--- src/rtl/ahb_dphase_mux_pkg.sv ---
// Shared types and codes for the AHB-Lite data-phase response mux.
package ahb_dphase_mux_pkg;

  localparam logic [1:0] HTRANS_IDLE   = 2'b00;
  localparam logic [1:0] HTRANS_BUSY   = 2'b01;
  localparam logic [1:0] HTRANS_NONSEQ = 2'b10;
  localparam logic [1:0] HTRANS_SEQ    = 2'b11;

  localparam logic HRESP_OKAY  = 1'b0;
  localparam logic HRESP_ERROR = 1'b1;

  typedef enum logic [1:0] {
    D_IDLE = 2'd0,
    D_ERR1 = 2'd1,
    D_ERR2 = 2'd2
  } dstate_t;

endpackage

--- src/rtl/ahb_dphase_mux_pri_onehot.sv ---
// Lowest-index-wins first-set vector plus a multi-hot flag; purely combinational.
module ahb_dphase_mux_pri_onehot #(
  parameter int unsigned N = 8
) (
  input  logic [N-1:0] req,
  output logic [N-1:0] first_c,
  output logic         multi_c
);

  generate
    if (N == 1) begin : g_wire
      assign first_c = req;
      assign multi_c = 1'b0;
    end else begin : g_pri
      logic seen;
      always_comb begin
        first_c = '0;
        multi_c = 1'b0;
        seen    = 1'b0;
        for (int unsigned i = 0; i < N; i++) begin
          if (req[i]) begin
            if (seen) multi_c = 1'b1;
            else first_c[i] = 1'b1;
            seen = 1'b1;
          end
        end
      end
    end
  endgenerate

endmodule

--- src/rtl/ahb_dphase_mux.sv ---
// NSLV:1 AHB-Lite read-response mux: registered data-phase select, AND-OR mux,
// and a built-in default slave answering unmapped transfers with a two-cycle ERROR.
module ahb_dphase_mux
  import ahb_dphase_mux_pkg::*;
#(
  parameter int unsigned NSLV = 8,
  parameter int unsigned DW   = 32
) (
  input  logic               HCLK,
  input  logic               HRESETn,
  input  logic [NSLV-1:0]    hsel_i,
  input  logic [1:0]         htrans_i,
  input  logic [NSLV*DW-1:0] hrdata_i,
  input  logic [NSLV-1:0]    hreadyout_i,
  input  logic [NSLV-1:0]    hresp_i,
  output logic [DW-1:0]      hrdata_o,
  output logic               hready_o,
  output logic               hresp_o,
  output logic [NSLV-1:0]    dsel_o,
  output logic               sel_err_o
);

  logic [NSLV-1:0] first_sel;
  logic            multi_sel;
  logic [NSLV-1:0] dsel_q;
  logic            sel_err_q;
  dstate_t         state_q, state_d;
  logic            active_trans;
  logic            cap_unmapped;
  logic [DW-1:0]   mux_data;
  logic            mux_ready;
  logic            mux_resp;

  ahb_dphase_mux_pri_onehot #(.N(NSLV)) u_pri (
    .req     (hsel_i),
    .first_c (first_sel),
    .multi_c (multi_sel)
  );

  assign active_trans = (htrans_i == HTRANS_NONSEQ) || (htrans_i == HTRANS_SEQ);
  assign cap_unmapped = hready_o && (hsel_i == '0) && active_trans;

  // Address-phase capture only while the bus is ready.
  always_ff @(posedge HCLK or negedge HRESETn) begin
    if (!HRESETn) begin
      dsel_q    <= '0;
      sel_err_q <= 1'b0;
    end else if (hready_o) begin
      dsel_q    <= first_sel;
      sel_err_q <= multi_sel;
    end
  end

  always_ff @(posedge HCLK or negedge HRESETn) begin
    if (!HRESETn) state_q <= D_IDLE;
    else          state_q <= state_d;
  end

  // D_ERR2 can immediately re-enter D_ERR1 so back-to-back errors have no OKAY gap.
  always_comb begin
    state_d = state_q;
    unique case (state_q)
      D_IDLE:  if (cap_unmapped) state_d = D_ERR1;
      D_ERR1:  state_d = D_ERR2;
      D_ERR2:  state_d = cap_unmapped ? D_ERR1 : D_IDLE;
      default: state_d = D_IDLE;
    endcase
  end

  // AND-OR mux of the data-phase slave responses.
  always_comb begin
    mux_data  = '0;
    mux_ready = 1'b0;
    mux_resp  = 1'b0;
    for (int unsigned k = 0; k < NSLV; k++) begin
      mux_data  = mux_data | (hrdata_i[k*DW +: DW] & {DW{dsel_q[k]}});
      mux_ready = mux_ready | (dsel_q[k] & hreadyout_i[k]);
      mux_resp  = mux_resp | (dsel_q[k] & hresp_i[k]);
    end
  end

  always_comb begin
    hrdata_o = '0;
    hready_o = 1'b1;
    hresp_o  = HRESP_OKAY;
    if (dsel_q != '0) begin
      hrdata_o = mux_data;
      hready_o = mux_ready;
      hresp_o  = mux_resp;
    end else begin
      unique case (state_q)
        D_ERR1: begin
          hready_o = 1'b0;
          hresp_o  = HRESP_ERROR;
        end
        D_ERR2: hresp_o = HRESP_ERROR;
        default: ;
      endcase
    end
  end

  assign dsel_o    = dsel_q;
  assign sel_err_o = sel_err_q;

endmodule
--- config.mk ---
export PLATFORM = ihp-sg13g2
export DESIGN_NAME = ahb_dphase_mux
export DESIGN_NICKNAME = d
export VERILOG_FILES = /design/src/rtl/ahb_dphase_mux_pkg.sv /design/src/rtl/ahb_dphase_mux_pri_onehot.sv /design/src/rtl/ahb_dphase_mux.sv
export SDC_FILE = /design/constraint.sdc
export NUM_CORES = 1
export LEC_CHECK = 0
export BUFFER_PORTS_ARGS = -buffer_cell sg13g2_buf_2
export CORE_UTILIZATION = 32
export CTS_CLUSTER_DIAMETER = 150
export DETAILED_ROUTE_END_ITERATION = 10
export PLACE_DENSITY = 0.85
export SYNTH_ARGS = -nofsm -noshare
export SYNTH_HDL_FRONTEND = slang
export SYNTH_HIERARCHICAL = 1
export SYNTH_SLANG_ARGS = --single-unit
--- constraint.sdc ---
create_clock -name HCLK -period 1.4 [get_ports HCLK]
set_clock_uncertainty 0.2 [all_clocks]
set_input_delay 0.14 -clock HCLK [delete_from_list [all_inputs] [get_ports HCLK]]
set_output_delay 0.14 -clock HCLK [all_outputs]
set_load 0.01 [all_outputs]
--- ihp-sg13g2_excerpts/config.mk ---
# Some lines of ihp-sg13g2/config.mk
# The design's config.mk overrides what is set with ?=.
export DONT_USE_CELLS += \
sg13g2_lgcp_1 \
sg13g2_sighold \
sg13g2_slgcp_1 \
sg13g2_dfrbp_2
export IO_PLACER_V ?= Metal2
export IO_PLACER_H ?= Metal3
export CORE_MARGIN ?= 17.5
export PLACE_DENSITY ?= 0.65
export MIN_ROUTING_LAYER    ?= Metal2
export MAX_ROUTING_LAYER    ?= Metal5
--- ihp-sg13g2_excerpts/tech.lef ---
# Some lines of ihp-sg13g2/lef/sg13g2_tech.lef
LAYER Metal1
  TYPE ROUTING ;
  DIRECTION HORIZONTAL ;
  PITCH 0.42 ;
  WIDTH 0.16 ;
END Metal1
LAYER Metal2
  TYPE ROUTING ;
  DIRECTION VERTICAL ;
  PITCH 0.48 ;
  WIDTH 0.20 ;
END Metal2
LAYER Metal3
  TYPE ROUTING ;
  DIRECTION HORIZONTAL ;
  PITCH 0.42 ;
  WIDTH 0.20 ;
END Metal3
LAYER Metal4
  TYPE ROUTING ;
  DIRECTION VERTICAL ;
  PITCH 0.48 ;
  WIDTH 0.20 ;
END Metal4
LAYER Metal5
  TYPE ROUTING ;
  DIRECTION HORIZONTAL ;
  PITCH 0.42 ;
  WIDTH 0.20 ;
END Metal5
# Some lines of ihp-sg13g2/lef/sg13g2_stdcell.lef
SITE CoreSite
  CLASS CORE ;
  SIZE 0.48 BY 3.78 ;
END CoreSite
--- ihp-sg13g2_excerpts/setRC.tcl ---
# Some lines of ihp-sg13g2/setRC.tcl
# Resistance in kohm and capacitance in pF, per um of wire. Final timing uses extracted values instead.
set_layer_rc -layer Metal2 -resistance 2.53519E-03 -capacitance 1.69121E-04
set_layer_rc -layer Metal3 -resistance 1.54329E-03 -capacitance 1.82832E-04
set_layer_rc -layer Metal4 -resistance 6.31424E-04 -capacitance 1.66454E-04
set_layer_rc -layer Metal5 -resistance 6.84051E-04 -capacitance 8.57431E-05
set_wire_rc -signal -resistance 2.07259E-03 -capacitance 1.73072E-04
set_wire_rc -clock -resistance 2.48603E-03 -capacitance 1.44812E-04
--- ihp-sg13g2_excerpts/cells.lib ---
/* An excerpt, not the whole library; the values are those that the flow read. Cells: for some kinds
   of gate, the type with the most instances after synthesis of run 1. It also covers part of the
   worst setup path after layout of run 1. Some of that path's arcs have their delay table, with
   only the index points near the path's slews and loads. Where several tables fit an arc's edges,
   the slowest sets its delay; tables that set no delay on this path are left out. Other cells,
   attributes and tables are omitted. */
/* ihp-sg13g2/lib/sg13g2_stdcell_typ_1p20V_25C.lib */
library (sg13g2_stdcell_typ_1p20V_25C) {
  delay_model : table_lookup;
  capacitive_load_unit (1,pf);
  leakage_power_unit : "1pW";
  time_unit : "1ns";
  voltage_unit : "1V";
  input_threshold_pct_fall : 50;
  input_threshold_pct_rise : 50;
  nom_temperature : 25;
  nom_voltage : 1.2;
  output_threshold_pct_fall : 50;
  output_threshold_pct_rise : 50;
  slew_lower_threshold_pct_fall : 20;
  slew_lower_threshold_pct_rise : 20;
  slew_upper_threshold_pct_fall : 80;
  slew_upper_threshold_pct_rise : 80;
  operating_conditions (sg13g2_stdcell_typ_1p20V_25C) {
    process : 1;
    temperature : 25;
    voltage : 1.2;
  }
  lu_table_template (TIMING_DELAY_7x7ds1) {
    variable_1 : input_net_transition;
    variable_2 : total_output_net_capacitance;
  }
  cell (sg13g2_a22oi_1) {
    area : 10.8486;
    cell_leakage_power : 138.865;
    pin (Y) {
      direction : "output";
      function : "!((A1*A2)+(B1*B2))";
      max_capacitance : 0.3;
      timing () {
        related_pin : "B2";
        timing_sense : negative_unate;
        timing_type : combinational;
        when : "(A1 * !A2)";
        cell_rise (TIMING_DELAY_7x7ds1) {
          index_1 ("0.0186, 0.0966");
          index_2 ("0.001, 0.0234, 0.039");
          values ( \
            "0.0488768, 0.181292, 0.271338", \
            "0.0767183, 0.216653, 0.307048" \
          );
        }
      }
    }
    pin (A1) {
      direction : "input";
      capacitance : 0.00310361;
      rise_capacitance : 0.00308057;
      fall_capacitance : 0.00312665;
    }
    pin (A2) {
      direction : "input";
      capacitance : 0.00309569;
      rise_capacitance : 0.00314706;
      fall_capacitance : 0.00304433;
    }
    pin (B1) {
      direction : "input";
      capacitance : 0.00303787;
      rise_capacitance : 0.00317505;
      fall_capacitance : 0.0029007;
    }
    pin (B2) {
      direction : "input";
      capacitance : 0.00301539;
      rise_capacitance : 0.00307879;
      fall_capacitance : 0.002952;
    }
  }
  cell (sg13g2_buf_1) {
    area : 7.2576;
    cell_leakage_power : 110.317;
    pin (X) {
      direction : "output";
      function : "A";
      max_capacitance : 0.3;
    }
    pin (A) {
      direction : "input";
      capacitance : 0.00226339;
      rise_capacitance : 0.00229273;
      fall_capacitance : 0.00223405;
    }
  }
  cell (sg13g2_buf_2) {
    area : 9.072;
    pin (X) {
      direction : "output";
      function : "A";
      max_capacitance : 0.6;
      timing () {
        related_pin : "A";
        timing_sense : positive_unate;
        timing_type : combinational;
        cell_fall (TIMING_DELAY_7x7ds1) {
          index_1 ("0.0186, 0.0966, 0.174, 0.3294");
          index_2 ("0.001, 0.0468");
          values ( \
            "0.0610477, 0.122568", \
            "0.0973287, 0.160149", \
            "0.121182, 0.185907", \
            "0.154834, 0.224317" \
          );
        }
      }
    }
    pin (A) {
      direction : "input";
      capacitance : 0.00261926;
      rise_capacitance : 0.002663;
      fall_capacitance : 0.00257552;
    }
  }
  cell (sg13g2_buf_4) {
    area : 14.5152;
    pin (X) {
      direction : "output";
      function : "A";
      max_capacitance : 1.2;
      timing () {
        related_pin : "A";
        timing_sense : positive_unate;
        timing_type : combinational;
        cell_fall (TIMING_DELAY_7x7ds1) {
          index_1 ("0.0186, 0.0966");
          index_2 ("0.001, 0.0936");
          values ( \
            "0.0624446, 0.126646", \
            "0.0998451, 0.165055" \
          );
        }
      }
    }
    pin (A) {
      direction : "input";
      capacitance : 0.00370215;
      rise_capacitance : 0.0038592;
      fall_capacitance : 0.00354511;
    }
  }
  cell (sg13g2_dfrbpq_1) {
    area : 48.9888;
    cell_leakage_power : 510.516;
    pin (Q) {
      direction : "output";
      function : "IQ";
      max_capacitance : 0.3;
    }
    pin (CLK) {
      direction : "input";
      capacitance : 0.00276968;
      rise_capacitance : 0.00296935;
      fall_capacitance : 0.00253673;
    }
    pin (D) {
      direction : "input";
      capacitance : 0.00141962;
      rise_capacitance : 0.00140953;
      fall_capacitance : 0.00142972;
    }
    pin (RESET_B) {
      direction : "input";
      capacitance : 0.00508666;
      rise_capacitance : 0.00509659;
      fall_capacitance : 0.00507838;
    }
    ff (IQ,IQN) {
      clear : "RESET_B'";
      clocked_on : "CLK";
      next_state : "D";
    }
  }
  cell (sg13g2_dfrbpq_2) {
    area : 50.8032;
    pin (Q) {
      direction : "output";
      function : "IQ";
      max_capacitance : 0.6;
      timing () {
        related_pin : "CLK";
        timing_sense : non_unate;
        timing_type : rising_edge;
        cell_fall (TIMING_DELAY_7x7ds1) {
          index_1 ("0.0186, 0.0966, 0.174");
          index_2 ("0.001, 0.0468");
          values ( \
            "0.166796, 0.229169", \
            "0.204373, 0.266674", \
            "0.229688, 0.291984" \
          );
        }
      }
    }
    pin (CLK) {
      direction : "input";
      capacitance : 0.00277906;
      rise_capacitance : 0.00297907;
      fall_capacitance : 0.00254571;
    }
    pin (D) {
      direction : "input";
      capacitance : 0.00142328;
      rise_capacitance : 0.00141333;
      fall_capacitance : 0.00143324;
    }
    pin (RESET_B) {
      direction : "input";
      capacitance : 0.00513072;
      rise_capacitance : 0.00514108;
      fall_capacitance : 0.00512209;
    }
    ff (IQ,IQN) {
      clear : "RESET_B'";
      clocked_on : "CLK";
      next_state : "D";
    }
  }
  cell (sg13g2_nand4_1) {
    area : 10.8864;
    cell_leakage_power : 91.5718;
    pin (Y) {
      direction : "output";
      function : "!(A*B*C*D)";
      max_capacitance : 0.3;
      timing () {
        related_pin : "B";
        timing_sense : negative_unate;
        timing_type : combinational;
        cell_fall (TIMING_DELAY_7x7ds1) {
          index_1 ("0.0186, 0.0966");
          index_2 ("0.001, 0.0234, 0.039");
          values ( \
            "0.0712232, 0.249198, 0.371532", \
            "0.0971045, 0.281225, 0.404159" \
          );
        }
      }
    }
    pin (A) {
      direction : "input";
      capacitance : 0.00287103;
      rise_capacitance : 0.00290247;
      fall_capacitance : 0.00283958;
    }
    pin (B) {
      direction : "input";
      capacitance : 0.00301034;
      rise_capacitance : 0.00310698;
      fall_capacitance : 0.00291369;
    }
    pin (C) {
      direction : "input";
      capacitance : 0.00302907;
      rise_capacitance : 0.00313842;
      fall_capacitance : 0.00291972;
    }
    pin (D) {
      direction : "input";
      capacitance : 0.00299934;
      rise_capacitance : 0.00312127;
      fall_capacitance : 0.00287742;
    }
  }
}
-- Word level (Yosys, flattened, before mapping)
Index checks and enable logic that the tools add are counted.
- register bits after elaboration: 11
- bits of input ports: 284
- output and inout port bits: 43
- word-level logic and storage cells: 103
- equal/unequal tests: 5
- mux-type cells: 43
- bitwise operators: 45
- reductions and logical operators: 7
- operator list (cell ; count):
    $and 32x32->32 ; 8
    $or 32x32->32 ; 7
    $mux 1 ; 40
    $mux 32 ; 1
    $and 1x1->1 ; 16
    $or 1x1->1 ; 14
    $logic_not 8->1 ; 1
    $reduce_bool 8->1 ; 1
    $eq 2x2->1 const B ; 3
    $pmux 2 s3 ; 1
    $eq 2x1->1 const B ; 1
    $logic_and 1x1->1 ; 2
    $logic_not 2->1 ; 1
    $mux 2 ; 1
    $ne 2x2->1 const B ; 1
    $reduce_or 2->1 ; 1
    $logic_or 1x1->1 ; 1

-- Logic depth before layout (Yosys ltp)
Gate-level depths: netlist of run 1.
- depth after elaboration: 15
- mapped depth: 6
- depth with buffers taken out: 5

-- Cells and area by module
Netlist of run 1, hierarchy kept.
- by module, submodules not included (module ; times used ; cells each ; area an instance (um^2) ; seq. area each (um^2)):
    ahb_dphase_mux ; 1 ; 235 ; 3021.3 ; 538.9
    ahb_dphase_mux_pri_onehot ; 1 ; 26 ; 281.2 ; 0.0

-- Worst setup path before layout of run 1
No wires, ideal clock.
- path type: reg2reg
- start point: register dsel_q[6] (netlist: dsel_o[6])
- end point: register dsel_q[7] (netlist: dsel_o[7])
- setup time: 122 ps
- arrival time: 952 ps
- required time: 1078 ps
- path slack: 126 ps
- stages on the path, launching flop included: 7
- path buffers: 2
- clock period less this slack: 1274 ps
- cells stage by stage: dfrbpq_1 > buf_8 > nor4_2 > nand2_2 > o21ai_1 > buf_8 > mux2_1
- word-level cells in the longest chain between the ends: 4
- elaborated cells between the ends (all ways): 5
- classes of those cells: 1 x mux; 3 x bitwise; 1 x reduce/logical
- ends and longest elaborated chain (element ; line ; text):
    from (decl) ; ahb_dphase_mux.sv:25 ; logic [NSLV-1:0] dsel_q;
    from (signal assigned) ; ahb_dphase_mux.sv:49 ; dsel_q <= first_sel;
    $and 1x1->1 ; ahb_dphase_mux.sv:77 ; mux_ready = mux_ready | (dsel_q[k] & hreadyout_i[k]);
    $or 1x1->1 (2 in series) ; ahb_dphase_mux.sv:77 ;
    $mux 1 * ; ahb_dphase_mux.sv:86 ; if (dsel_q != '0) begin
    named net hready_o ; ahb_dphase_mux.sv:17 ; output logic hready_o,
Mark *: on every way through the listed nets, which the timed path passes. The rest lies on a longest branch.
A chain may end at the register's enable or synchronous reset.

-- Worst setup path in the final report of run 1
- start point: register dsel_q[3] (netlist: dsel_o[3])
- end point: output port hrdata_o[31]
- word-level cells in the longest chain between the ends: 7
- elaborated cells between the ends (all ways): 8
- classes of those cells: 1 x mux; 6 x bitwise; 1 x reduce/logical
- ends and longest elaborated chain (element ; line ; text):
    $and 32x32->32 ; ahb_dphase_mux.sv:76 ; mux_data = mux_data | (hrdata_i[k*DW +: DW] & {DW{dsel_q[k]}});
    $or 32x32->32 (5 in series) ; ahb_dphase_mux.sv:76 ;
    $mux 32 * ; ahb_dphase_mux.sv:86 ;
    to (decl) ; ahb_dphase_mux.sv:16 ; output logic [DW-1:0] hrdata_o,
Mark *: on every way between the ends. The rest lies on a longest branch, timed or not.

-- The excerpt's cells in the synthesized netlist of run 1
- instances and area (library cell ; count ; total area (um^2)):
    a22oi_1 ; 136 ; 1475.4
    nand4_1 ; 32 ; 348.4
    buf_1 ; 25 ; 181.4
    dfrbpq_1 ; 11 ; 538.9
    buf_4 ; 4 ; 58.1
    buf_2 ; 2 ; 18.1
    other types (19) ; 51 ; 682.2
    all cells ; 261 ; 3302.5

-- Worst setup path after layout of run 1, arc by arc
Loads are pin plus wire capacitance. Wire resistance can move a delay away from a plain table lookup.
- path type: reg2out
- clock arrival at the launching flip-flop: 0.1636 ns
- arcs (library cell ; arc ; edge in and out ; input wire delay (ns) ; input transition (ns) ; load (pF) ; cell delay (ns)):
    dfrbpq_2 ; CLK->Q ; rise->fall ; 0.0000 ; 0.0405 ; 0.0315 ; 0.2183
    buf_4 ; A->X ; fall->fall ; 0.0009 ; 0.0610 ; 0.0447 ; 0.1126
    buf_2 ; A->X ; fall->fall ; 0.0014 ; 0.0484 ; 0.0384 ; 0.1252
    a22oi_1 ; B2->Y ; fall->rise ; 0.0004 ; 0.0711 ; 0.0055 ; 0.0951
    nand4_1 ; B->Y ; rise->fall ; 0.0001 ; 0.0839 ; 0.0082 ; 0.1514
    buf_2 ; A->X ; fall->fall ; 0.0001 ; 0.1290 ; 0.0200 ; 0.1335
- arrival time: 1.0030 ns
- required time: 1.0600 ns
- path slack: 0.0570 ns

==> results of run 1 <==
==> how the worst max path moves through the flow <==
stage	endpoint	slack [ns]	cells past startpoint
3_3_place_gp	dsel_o[2]	0.08	5
5_1_grt	hready_o	-0.005	5
4_1_cts	hrdata_o[31]	0.004	5
3_5_place_dp	dsel_o[6]	0.07	5
2_1_floorplan	dsel_o[7]	0.13	6
6_report	hrdata_o[31]	0.06	5
==> timing repair <==
action                                  4_1_cts  5_1_grt
hold buffers                                  1        0
endpoints found under the setup margin       30       40
setup buffers                                 2        3
pin swaps                                     1        9
resized for setup                            18       40
endpoints found under the hold margin         2        0
==> power by group <==
group	total (mW)	internal (mW)	switching (mW)
clock	0.144	0.0808	0.0632
sequential	0.545	0.499	0.0469
combinational	2.29	1.19	1.10
==> logic make-up (layout without fill, tap and decap cells) <==
group | after synthesis | in the layout
and+or+nand+nor | 60 | 60
buffers and inverters | 38 | 391
AOI/OAI and AO/OA | 142 | 142
DFF | 11 | 11
muxes | 9 | 9
xor gates and xnor gates | 1 | 1
==> layout by cell type, fill, tap and decap left out, drive strengths merged <==
cell and n:
dfrbpq 11, dlygate4sd3 1, inv 5, mux2 9, or3 2, nor2 4, nand2 2, nor3 3
nand4 32, nor2b 2, buf 385, a21oi 2, nand2b 1, o21ai 3, a22oi 136, and4 3
xnor2 1, and2 2, a21o 1, nor4 9
==> layout make-up <==
class	count	area, sq um
clock buffer	3	43.5
multi-input combinational	212	2420
inverter	4	21.8
sequential	11	552
fill	518	3330
timing repair buffer	383	3580
clock inverter	1	5.44
==> stage by stage <==
stage          instance area, sq um  hold slack [ns]  utilization, %  cells  worst slack, ns
5_1_grt                        6620          0.00295            66.5    614         -0.00511
3_3_place_gp                   6340           0.0601            63.7    604           0.0846
3_5_place_dp                   6340           0.0694            63.7    604           0.0689
2_1_floorplan                  3310           0.0370               -    261            0.126
6_report                       6620          0.00448            66.5    614           0.0571
4_1_cts                        6450         0.000857            64.8    611          0.00361
==> per-layer routing <==
layer	wire length, microns	share of wire [%]	track usage [%]
Metal2	11100	50	37.4
Metal3	9710	44	22.0
Metal4	1440	6.5	0.558
Metal5	7	0.032	0
==> registers in the layout, summed over array words and instances, names as in the netlist <==
| signal | count |
|---|---|
| dsel_o | 8 |
| sel_err_o | 1 |
| state_q | 2 |
==> critical path: stages, from the launching register on <==
cell and delay, ns:
dfrbpq_2 0.22, buf_4 0.11, buf_2 0.13, a22oi_1 0.10
nand4_1 0.15, buf_2 0.13
==> results.toml, run 1 <==
[outcome]
status = "finished clean"

[grt]
antenna_found_initial = 0
first_global_vias = 3817
grt_usage_pct = 14.5
grt_overflow_total = 0
grt_pass1_wl_microns = 29600
grt_max_degree = 9

[hold_path]
hp-class = "in -> reg"
worstHoldStart = "hsel_i[7]"
whs_path_depth = 3
min_to = "state_q[0]"

[clocking]
clock_latency_ns = 0.16
cts_tree = "built"
cts-root-buf = "buf_4"
clockBufferDepth = 2
numCtsBuffers = 3
clk_pin_slew_worst_paths_ns = 0.04
clock-sinks = 11
cts.htree.levels = 1

[detailed_routing]
num_vias = 4033
wirelength_microns = 22200
wl_per_cell_microns = 36.2
drtIter0Drc = 448
route.detailed.drc = 0
viasPerCell = 6.57
dr.pass1.iters = 5
drtAntennaViolNets = 0

[synthesis]
synth_mux_area_share_pct = 4.94
yosys.cell_types.count = 25
synth_top_area_share_pct = 44.7
synth-compound-area-share_pct = 46.4
synth_comb_area_leader = "compound AO/OA/AOI/OAI gates"
synth_area_leader_cell = "a22oi_1"
yosysMostFrequentCell = "a22oi_1"
synth_area_sq_um = 3310
synth_top_cells_by_count = "a22oi_1 (136), nand4_1 (32), buf_1 (25), dfrbpq_1 (11), mux2_1 (9)"
synth_xor_area_share_pct = 0.440
yosysChipArea_sq_um = 3300
seq_area_frac_synth_pct = 16.3
syn_inst = 261
ys_warn_count = 4
ys_seq_elements = 11
synth-simple-area-share_pct = 21.3
synth_area_leaders = "a22oi_1 (45%), dfrbpq_1 (16%), nand4_1 (11%)"
synth_nets = 545
synthFlopType = "dfrbpq_1"
synth_area_per_cell_sq_um = 12.7

[critical_path]
crit_type = "reg -> out"
critPathArrivalTime_ns = 1.00
required_ns = 1.06
reg2reg_slack_ns = 0.11
r2r-start = "dsel_o[4]"
crit_fanout = 8
start_kind = "register"
r2r_end = "dsel_o[6]"
r2r_cells = 6
endpoint_kind = "primary output"
startpoint = "dsel_o[3]"

[place]
place_congestion = 0.615
port_buffers = 325
dp_hpwl_microns = 19600

[job]
maxCapViolations = 0

[power_and_ir_drop]
p_per_area_nw_per_um2 = 449
ir_drop_v = 0.00628
power_mw = 2.98
leakagePower_nw = 268

[sta]
hold_viol = 0
drv_slew = 0
rsz0062_at_grt = "true"
final.min_clock_period_ns = 1.34
fmax_mhz = 745
worstMarginPinSlew_ns = 0.205
setup_tns_ns = 0
maxSlewHeadroom_pct = 91.8
setup_violations = 0
min_period_over_period_pct = 95.9
drv_fanout = 0

[die]
ios = 327
initial_core_util_pct = 33.2
rows = 26
dieArea_sq_um = 18700
tapCellCount = 0
core_sq_um = 9950
chipWidth_microns = 137
die_h_microns = 137

[final_layout]
areaGrowthSynthToFinish_pct = 100
drive_above_1_share_pct = 62.5
layout.nets = 899
antenna_cells = 0
Note: power is estimated with default switching activity, not from simulation.
==> run 2: changes to the inputs <==
--- a/config.mk
+++ b/config.mk
@@ -6,7 +6,9 @@
 export NUM_CORES = 1
 export LEC_CHECK = 0
 export BUFFER_PORTS_ARGS = -buffer_cell sg13g2_buf_2
-export CORE_UTILIZATION = 32
+export CELL_PAD_IN_SITES_DETAIL_PLACEMENT = 0
+export CELL_PAD_IN_SITES_GLOBAL_PLACEMENT = 2
+export CORE_UTILIZATION = 14
 export CTS_CLUSTER_DIAMETER = 150
 export DETAILED_ROUTE_END_ITERATION = 10
 export PLACE_DENSITY = 0.85
==> run 2 against run 1 <==
- hold slack improved by 0.0020 ns
- register-to-register slack improved by 0.03 ns
- critical endpoint is now hready_o
- largest power group unchanged
- via count decreased by 4.7%
- power increased by 2.3%
==> results.toml, run 2 (synthesized netlist as in run 1, its figures left out) <==
[sta]
maxSlewHeadroom_pct = 91.9
worstMarginPinSlew_ns = 0.204
drv_slew = 0
setup_violations = 0
fmax_mhz = 746
final.min_clock_period_ns = 1.34
setup_tns_ns = 0
hold_viol = 0
drv_fanout = 0
min_period_over_period_pct = 95.8
worst_slack_ns = 0.0590

[critical_path]
critPathMaxStageDelay_ns = 0.21
endpoint_kind = "primary output"
worst_path_most_repeated_cell = "buf_2"
r2r_end = "dsel_o[1]"
crit_fanout = 8
crit_type = "reg -> out"
r2r_cells = 6
cp_num_buf_inv = 3
crit_path_top_delay_cell = "dfrbpq_2"
required_ns = 1.06
crit_path_cell_trace = "nor4_2, nand2_2, o21ai_1, buf_2, buf_8, buf_2"
cp_top_family = "buffers and inverters"
reg2reg_slack_ns = 0.14
critPathArrivalTime_ns = 1.00
r2r-start = "dsel_o[7]"
start_kind = "register"

[detailed_routing]
dr_wl_metal4_microns = 1050
metal3_length_microns = 10100
viasPerCell = 6.22
route.detailed.drc = 0
wl_per_cell_microns = 37.0
wirelength_microns = 22900
num_vias = 3844
wl_metal2_microns = 11700
dr.pass1.iters = 5
drtIter0Drc = 266
drtAntennaViolNets = 0

[clocking]
clock-sinks = 11
hold_buffers = 0
clk_pin_slew_worst_paths_ns = 0.02
clockBufferDepth = 2
clock_latency_ns = 0.12
numCtsBuffers = 3
cts.htree.levels = 1
cts-root-buf = "buf_8"
cts_tree = "built"

[job]
maxCapViolations = 0

[die]
dieArea_sq_um = 35600
rows = 40
chipWidth_microns = 189
tapCellCount = 0
core_sq_um = 23200
die_h_microns = 189
ios = 327
initial_core_util_pct = 14.3

[power_and_ir_drop]
p_switching_mw = 1.26
power_mw = 3.04
pwr-share-clk_pct = 7.6
combPwrFrac_pct = 74.8
p_int_mw = 1.78
ir_drop_v = 0.00553
p_seq_share_pct = 17.6
p_per_area_nw_per_um2 = 461
leakagePower_nw = 1070
switching_share_pct = 41.4

[final_layout]
final_common_cell = "buf_2"
largest_reg_flops = 8
finalNonFillerCells = 618
antenna_cells = 0
drive_above_1_share_pct = 60.8
fin_area_sq_um = 6600
areaGrowthSynthToFinish_pct = 99.6
layout.nets = 903
final_cell_mix = "buf_2 (353), a22oi_1 (136), nand4_1 (32)"

[hold_path]
hp-class = "in -> async"

[place]
place_congestion = 0.646
pre_cts_ws_ns = 0.0548
dp_hpwl_microns = 20400
place_inst = 610
place_area_sq_um = 6390
port_buffers = 325

[grt]
antenna_found_initial = 0
grt_max_degree = 9
grt_pass1_wl_microns = 31600
first_global_vias = 3768
grt_usage_pct = 7.97
grt_overflow_total = 0

[outcome]
status = "finished clean"
[run 2: cell types whose count changed in the layout (fill, tap and decap cells not counted), sizes merged]
cell         previous run  this run
buf                   385       390
dlygate4sd3             1         0
[run 2: repair_timing]
| action | in CTS | in global routing |
|---|---|---|
| resized for setup | 9 | 33 |
| pin swaps | 0 | 5 |
| endpoints found under the setup margin | 19 | 32 |
| setup buffers | 0 | 4 |
| hold endpoints to repair | 0 | 0 |
[run 2: power by group through the flow]
stage / combinational [mW] / sequential [mW] / clock (mW)
finish: 2.28 / 0.536 / 0.230
floorplan: 1.08 / 0.521 / 0
global route: 2.46 / 0.541 / 0.242
detailed placement: 2.17 / 0.535 / 0
CTS: 2.19 / 0.531 / 0.233
global placement: 2.15 / 0.532 / 0
[run 2: per-stage QoR]
step	util (%)	hold slack, ns
after detailed placement	27.6	0.0648
after global routing	28.5	0.0139
after global placement	27.6	0.0591
after floorplan	-	0.0370
after CTS	28.0	0.00630
final	28.5	0.00651
[run 2: final cells by class]
cell class | instances | area (sq um)
Fill cell | 1640 | 16500
Clock buffer | 3 | 70.8
Sequential cell | 11 | 544
Timing Repair Buffer | 387 | 3540
Inverter | 4 | 21.8
Multi-Input combinational cell | 212 | 2420
Clock inverter | 1 | 5.44
[run 2: worst register-to-register path, stage by stage, from the launching register on]
cell      delay, ns
dfrbpq_2       0.21
nor4_2         0.16
nand2_2        0.08
o21ai_1        0.12
buf_2          0.12
buf_1          0.08
mux2_1         0.16
[run 2: how the worst max path moves through the flow]
stage	from	end	slack (ns)	cells past startpoint
finish	dsel_o[7]	hready_o	0.06	6
global route	dsel_o[3]	hready_o	-0.006	6
detailed placement	dsel_o[6]	sel_err_o	0.05	6
global placement	dsel_o[6]	dsel_o[2]	0.08	6
floorplan	dsel_o[6]	dsel_o[7]	0.13	6
CTS	dsel_o[7]	hrdata_o[13]	0.0003	6
[run 2: routing by layer]
layer   up-vias  GRT usage, %  share of wire (%)
Metal1     1855             -                  -
Metal2     1797          20.0                 51
Metal3      192          12.6                 44
Metal4        0         0.214                4.6
Metal5        -             0                  0
